[config.mk]
export PLATFORM = asap7
export DESIGN_NAME = fetch_ctrl
export DESIGN_NICKNAME = d
export VERILOG_FILES = /design/src/rtl/fetch_ctrl.sv
export SDC_FILE = /design/constraint.sdc
export NUM_CORES = 1
export LEC_CHECK = 0
export ABC_AREA = 0
export BUFFER_PORTS_ARGS = -buffer_cell BUFx4_ASAP7_75t_R
export CAP_MARGIN = 20
export CORE_ASPECT_RATIO = 0.9
export CORE_MARGIN = 0.5
export CORE_UTILIZATION = 45
export CORNER = WC
export CTS_CLUSTER_DIAMETER = 10
export CTS_CLUSTER_SIZE = 25
export DETAILED_ROUTE_END_ITERATION = 12
export PLACE_DENSITY = 0.8
export SYNTH_ARGS = -nofsm -noshare
export SYNTH_HDL_FRONTEND = slang
export SYNTH_SLANG_ARGS = --single-unit
[constraint.sdc]
# times in ps, capacitances in fF
create_clock -name clk -period 540 [get_ports clk]
set_clock_uncertainty 15 [all_clocks]
set_input_delay 27 -clock clk [delete_from_list [all_inputs] [get_ports clk]]
set_output_delay 27 -clock clk [all_outputs]
set_load 2 [all_outputs]
[src/rtl/fetch_ctrl.sv]
// Fetch-stage pipeline controller: it resolves halt, jump, branch, memory-wait and load-use priority,
// sequences the flush and stall windows, and keeps saturating debug counters.
module fetch_ctrl #(
    parameter int WORD_LEN     = 16,
    parameter int REG_ADDR     = 4,
    parameter int FLUSH_CYCLES = 1
) (
    input  logic                clk,
    input  logic                rst,
    input  logic                id_valid,
    input  logic [REG_ADDR-1:0] id_src1,
    input  logic [REG_ADDR-1:0] id_src2,
    input  logic                id_two_src,
    input  logic                ex_valid,
    input  logic                ex_mem_read,
    input  logic [REG_ADDR-1:0] ex_dest,
    input  logic                branch_req,
    input  logic [WORD_LEN-1:0] branch_off,
    input  logic                jump_req,
    input  logic [WORD_LEN-1:0] jump_target,
    input  logic                mem_busy,
    input  logic                halt_req,
    output logic                freeze,
    output logic                brTaken,
    output logic                jumpEnable,
    output logic [WORD_LEN-1:0] brOffset,
    output logic                flush_if_id,
    output logic                flush_id_ex,
    output logic                halted,
    output logic [15:0]         stall_cnt,
    output logic [15:0]         flush_cnt
);

    typedef enum logic [1:0] {
        S_RUN      = 2'd0,
        S_FLUSH    = 2'd1,
        S_MEM_WAIT = 2'd2,
        S_HALT     = 2'd3
    } state_t;

    localparam logic [2:0] FLUSH_INIT = 3'(FLUSH_CYCLES);

    state_t        state_q, state_d;
    logic [2:0]    fcnt_q, fcnt_d;
    logic          pend_q, pend_d;
    logic [15:0]   stall_q, stall_d;
    logic [15:0]   flushc_q, flushc_d;

    logic                hz;
    logic                eval_run;
    logic                frz_c, bt_c, je_c, fif_c, fex_c, hlt_c;
    logic [WORD_LEN-1:0] off_c;

    // A load into r0 never creates a real dependency.
    assign hz = id_valid && ex_valid && ex_mem_read && (ex_dest != '0) &&
                ((id_src1 == ex_dest) || (id_two_src && (id_src2 == ex_dest)));

    assign eval_run = (state_q == S_RUN) || ((state_q == S_MEM_WAIT) && !mem_busy);

    always_comb begin
        state_d = state_q;
        fcnt_d  = fcnt_q;
        pend_d  = pend_q;
        frz_c   = 1'b0;
        bt_c    = 1'b0;
        je_c    = 1'b0;
        fif_c   = 1'b0;
        fex_c   = 1'b0;
        hlt_c   = 1'b0;
        off_c   = '0;

        if (eval_run) begin
            pend_d = 1'b0;
            if (halt_req || pend_q) begin
                frz_c   = 1'b1;
                fif_c   = 1'b1;
                fex_c   = 1'b1;
                state_d = S_HALT;
            end else if (jump_req) begin
                je_c    = 1'b1;
                off_c   = jump_target;
                fcnt_d  = FLUSH_INIT;
                state_d = S_FLUSH;
            end else if (branch_req) begin
                bt_c    = 1'b1;
                off_c   = branch_off;
                fcnt_d  = FLUSH_INIT;
                state_d = S_FLUSH;
            end else if (mem_busy) begin
                frz_c   = 1'b1;
                state_d = S_MEM_WAIT;
            end else if (hz) begin
                frz_c   = 1'b1;
                fex_c   = 1'b1;
                state_d = S_RUN;
            end else begin
                state_d = S_RUN;
            end
        end else begin
            case (state_q)
                S_FLUSH: begin
                    fif_c = 1'b1;
                    fex_c = 1'b1;
                    // Redirects and hazards here come from squashed instructions.
                    if (halt_req) begin
                        frz_c   = 1'b1;
                        state_d = S_HALT;
                    end else if (mem_busy) begin
                        frz_c = 1'b1;
                    end else if (fcnt_q <= 3'd1) begin
                        state_d = S_RUN;
                    end else begin
                        fcnt_d = fcnt_q - 3'd1;
                    end
                end
                S_MEM_WAIT: begin
                    frz_c = 1'b1;
                    if (halt_req) begin
                        pend_d = 1'b1;
                    end
                end
                S_HALT: begin
                    frz_c = 1'b1;
                    hlt_c = 1'b1;
                end
                default: begin
                    state_d = S_RUN;
                end
            endcase
        end

        stall_d  = (frz_c && (stall_q != 16'hFFFF)) ? stall_q + 16'd1 : stall_q;
        flushc_d = (fif_c && (flushc_q != 16'hFFFF)) ? flushc_q + 16'd1 : flushc_q;
    end

    always_ff @(posedge clk or negedge rst) begin
        if (!rst) begin
            state_q  <= S_RUN;
            fcnt_q   <= 3'd0;
            pend_q   <= 1'b0;
            stall_q  <= 16'd0;
            flushc_q <= 16'd0;
        end else begin
            state_q  <= state_d;
            fcnt_q   <= fcnt_d;
            pend_q   <= pend_d;
            stall_q  <= stall_d;
            flushc_q <= flushc_d;
        end
    end

    // Combinational outputs are forced low for as long as reset is held.
    assign freeze      = rst & frz_c;
    assign brTaken     = rst & bt_c;
    assign jumpEnable  = rst & je_c;
    assign brOffset    = rst ? off_c : '0;
    assign flush_if_id = rst & fif_c;
    assign flush_id_ex = rst & fex_c;
    assign halted      = rst & hlt_c;
    assign stall_cnt   = stall_q;
    assign flush_cnt   = flushc_q;

endmodule

== After elaboration in Yosys (flattened, before gate mapping) ==
Cells that the tools add are included.
Operators by class
  bitwise logic cells: 6
  eq/ne operators: 15
  muxes and demuxes: 51
  add/subtract/negate cells: 3
  reductions and logical operators: 21
  $lt $le $gt $ge: 1
Operator list (count)
  16-bit 2-to-1 mux: 5
  16-bit by 1-bit adder with 16-bit output (second input constant): 2
  16-bit inequality test (second input constant): 2
  1-bit 2-to-1 mux: 28
  3-bit 2-to-1 mux: 8
  2-bit 2-to-1 mux: 8
  4-bit == test: 2
  1-bit logical AND: 8
  4-bit inequality test (second input constant): 2
  1-bit AND: 6
  2-bit by 1-bit inequality test with 1-bit output (second input constant): 3
  6-bit AND reduction: 1
  2-bit nonzero test: 3
  2-bit == test (second input constant): 2
  2-bit inequality test (second input constant): 2
  2-bit case mux with 2 select lines: 1
  4-bit nonzero test: 1
  3-bit by 1-bit <= comparator with 1-bit output (second input constant): 1
  1-bit logical OR: 3
  3-bit inequality test (second input constant): 1
  3-bit AND reduction: 1
  3-bit by 1-bit subtractor with 3-bit output (second input constant): 1
  2-bit by 1-bit == test with 1-bit output (second input constant): 1
  2-bit zero test: 1
  other kinds (4): 4
Storage, ports and cells
  bits in registers: 38
  logic and storage cells: 102
  output and inout bits: 54
  bits of input ports: 54

== Longest topological paths before layout ==
  word-level depth: 11
  depth in mapped cells: 8
  mapped depth without buffers: 6

== Worst setup path after synthesis ==
OpenSTA, ideal clock, no wires.
  kind: register -> register
  start point: register state_q[0]
  end point: register stall_q[11], in the netlist stall_cnt[11]
  stages on the path, launching flop included: 9
  buffers on the path: 2
  path slack: 75.0 ps
  period minus slack after synthesis: 465.0 ps
  data required time: 490.9 ps
  arrival time: 415.8 ps
  setup time: 34.1 ps
  path through: DFFASRHQNx1 -> INVx2 -> AO21x1 -> BUFx3 -> OA21x2 -> OR3x2 -> BUFx12f -> NAND3x2 -> OA21x2
Between the ends
  cells in the longest elaborated chain, start to end: 5
  elaborated cells between the ends (all ways): 10
  those cells by class: eq/ne: 3; mux: 2; reduce/logical: 5
RTL lines
  from (decl): line 43  | state_t state_q, state_d;
  from (signal assigned): line 144  | state_q <= state_d;
  2-bit == test, on equally long branches: line 58, 100
  2-bit OR reduction (no source line) or 1-bit logical AND (tied branches)
  1-bit case mux with 2 select lines or 1-bit logical OR (tied branches): line 100, 58
  1-bit 2-to-1 mux *: line 72  | if (eval_run) begin
  1-bit logical AND *: line 132  | stall_d = (frz_c && (stall_q != 16'hFFFF)) ? stall_q + 16'd1 : stall_q;
  to (signal assigned): line 147  | stall_q <= stall_d;
  to (decl): line 46  | logic [15:0] stall_q, stall_d;
Every way passes the cells marked *; elsewhere a longest branch is shown, timed or not.
A chain may end at the register's enable or synchronous reset.

== Worst setup path in the final report ==
  start point: register state_q[0]
  end point: output port freeze
Between the ends
  cells in the longest elaborated chain, start to end: 5
  elaborated cells between the ends (all ways): 10
  those cells by class: eq/ne: 3; mux: 2; bitwise: 1; reduce/logical: 4
RTL lines
  2-bit == test, on equally long branches: line 58, 100
  2-bit OR reduction (no source line) or 1-bit logical AND (tied branches)
  1-bit case mux with 2 select lines or 1-bit logical OR (tied branches): line 100, 58
  1-bit 2-to-1 mux *: line 72
  1-bit AND *: line 153  | assign freeze = rst & frz_c;
  to (decl): line 23  | output logic freeze,
Marks and branches as above.

==> impl_metrics.tcl <==
set metrics [dict create \
    status "completed" \
    floorplan.initialDensity_pct 45.92 \
    setup-tns-final_ps 0 \
    critPathCaptureType "primary output" \
    power_density_nw_per_um2 4035 \
    place_hpwl_um 593 \
    fin_util_pct 66.17 \
    cts.sinks 38 \
    clk_path_buf_depth 2 \
    pre_cts_ws_ps 40.00 \
    ant_nets 0 \
    finalHoldViolations 0 \
    synthMostInstantiatedCell "INVx1" \
    worst-path-max-fanout 3 \
    wirelength_um 778 \
    io_buffer_count 107 \
    cp.required_ps 498 \
    die_area_sq_um 99.20 \
    clock_latency_ps 79 \
    hold_class "input pin to flip-flop" \
    place_congestion 0.5665 \
    synth_top_area_share_pct 39.89 \
    num-nets-final 470 \
    worst_slew_pin_slew_ps 205.7 \
    synth.area.top_cells "DFFASRHQNx1 (40%), XNOR2x2 (7.5%), AO22x1 (5.8%)" \
    max_freq_mhz 1904 \
    final_cell_area_sq_um 52.04 \
    ys_seq_elements 38 \
    yosysSeqAreaShare_pct 39.89 \
    max-vdd-ir-drop_mv 1.563 \
    drive_gt1_share_pct 47.48 \
    route.vias.total 2987 \
    cts_tree "built" \
    postSynthAreaPerCell_sq_um 0.1416 \
    rsz0062_at_grt "false" \
    clock_power_share_pct 19.3 \
    ys.flop_type "DFFASRHQNx1" \
    drt_iter0_drc 38 \
    power.internal_mw 0.1413 \
    grt_max_degree 31 \
    io_pins 108 \
    yosysWarnings 1 \
    synth_common_cells "INVx1 (46), DFFASRHQNx1 (38), XNOR2x2 (17)" \
    slew_violations 0 \
    dpl_cell_area_sq_um 50.04 \
    max_cap_violations 0 \
    worstPathArrival_ps 483 \
    critPathLaunchType "flip-flop" \
    die_h_um 9.499 \
    wire_per_inst_um 1.624 \
    syn_area_sq_um 36.12 \
    grt.total_usage_pct 9.539 \
    syn_inst 255 \
    synth.distinct_cells 36 \
    clkTransAtPathRegs_ps 54 \
    leakage_nw 685.7 \
    first_global_vias 2921 \
    sw_frac_of_total_pct 32.40 \
    core_sq_um 78.64 \
    fill_cells 443 \
    grt-ovfl-total 0 \
    synth_area_leader_cell "DFFASRHQNx1" \
    numCtsBuffers 5 \
    die_w_um 10.44 \
    drc 0 \
    clock_tree.root_cell "BUFx2" \
    first_pass_iters 3 \
    multi_input_area_sq_um 19.22 \
    switching_power_mw 0.06802 \
    pwr-share-seq_pct 41.8 \
    max-slew-margin-rel_pct 35.71 \
    timing_worst_setup_path_type "flip-flop to primary output" \
    setup_viol_count_final 0 \
    area_growth_pct 44.08 \
    vias_per_cell 6.236 \
    period_minus_slack_ps 525.2 \
    rows 31 \
    synth-async-reset-ratio_pct 100.0 \
    htreeDepth 2 \
    setup_slack_ps 14.77 \
    seq_area_sq_um 14.41 \
    fin_crit_sh_pct 97.26 \
    diodes 0 \
    grt_pass1_wl_um 1230 \
    comb_power_share_pct 38.9 \
]
==> state kept, by name, indices dropped and copies added, names as in the netlist <==
signal     cells
flush_cnt     16
stall_cnt     16
fcnt_q         3
state_q        2
pend_q         1
==> layer usage <==
metal,global-route usage [%],routed length (um),part of all wire (%),up-vias
M1,-,-,-,1133
M2,20.83,266,34,1565
M3,19.43,383,49,197
M4,3.364,71,9.1,92
M5,2.983,56,7.2,0
M6,0,0,0,0
M7,0,0,0,-
==> kinds of logic (layout without fill, tap and decap cells) <==
kind of cell           after synthesis  in the layout  synth area share, %
flip-flops                          38             38                39.89
XOR/XNOR                            28             28                12.88
other                                1             38               0.1211
AO/OA/AOI/OAI                       51             51                16.51
AND/OR/NAND/NOR                     84             85                22.93
buffers and inverters               53            177                7.671
==> critical path, stage by stage, from the launching register on <==
cell and delay [ps]:
DFFASRHQNx1 108, BUFx2 44, OA211x2 61, OA211x2 60
OR3x2 60, AND2x2 34, BUFx4 40
==> through the flow <==
step / power [mW] / hold slack, ps / std cells
6_report: 0.2100 / 7.405 / 479
5_1_grt: 0.2178 / 3.782 / 479
4_1_cts: 0.2111 / 3.628 / 478
3_5_place_dp: 0.1705 / 22.14 / 459
3_3_place_gp: 0.1698 / 21.95 / 459
2_1_floorplan: 0.1354 / -16.25 / 292
==> layout by cell type (no fill, tap or decap), types with 2 or more instances in the layout <==
master	n
BUFx2	17
INVx1	45
AO22x1	16
NOR3x1	2
XNOR2x1	11
INVx2	3
BUFx3	3
OR3x1	13
AND2x2	8
DFFASRHQNx1	38
OR4x1	8
AND3x1	9
OA211x2	2
NOR2x1	6
AOI21x1	4
AND4x1	5
AO21x1	7
TIEHIx1	38
OR2x2	7
NAND2x1	6
AND3x2	7
NOR2x2	2
BUFx4	107
XNOR2x2	17
AND4x2	7
OA21x2	11
OAI21x1	6
==> power groups by stage <==
stage	registers (mW)	clock network [mW]	logic (mW)
2_1_floorplan	0.0889	0	0.0465
3_3_place_gp	0.0896	0	0.0802
3_5_place_dp	0.0898	0	0.0808
4_1_cts	0.0879	0.0415	0.0817
5_1_grt	0.0892	0.0432	0.0853
6_report	0.0879	0.0405	0.0816
==> what timing repair did <==
| item | CTS | global route |
|---|---|---|
| gates resized for setup | 3 | 5 |
| cloned | 1 | 0 |
| hold buffers | 5 | 0 |
| setup buffers | 5 | 2 |
| hold endpoints to repair | 11 | 0 |
| pin swaps | 2 | 6 |
| setup endpoints to repair | 19 | 16 |
==> cell type report <==
class,instances,share of cell area (%)
multi-input cells,164,36.93
flip-flops and latches,38,27.68
repair buffers,121,23.03
inverters,48,4.119
well taps,62,3.474
tie cells,38,3.194
clock buffers,8,1.569
==> worst paths after layout <==
kind,start,to,slack [ps],depth (start not counted)
worst min-delay path,mem_busy,fcnt_q[0],7,4
max in group asynchronous,rst,flush_cnt[12],390,4
worst max register to register,state_q[0],stall_cnt[11],41,7
min in group asynchronous,rst,stall_cnt[3],15,4
worst max-delay path,state_q[0],freeze,15,6
worst min register to register,stall_cnt[10],stall_cnt[10],69,1
Power figures use the tool's default switching activity.
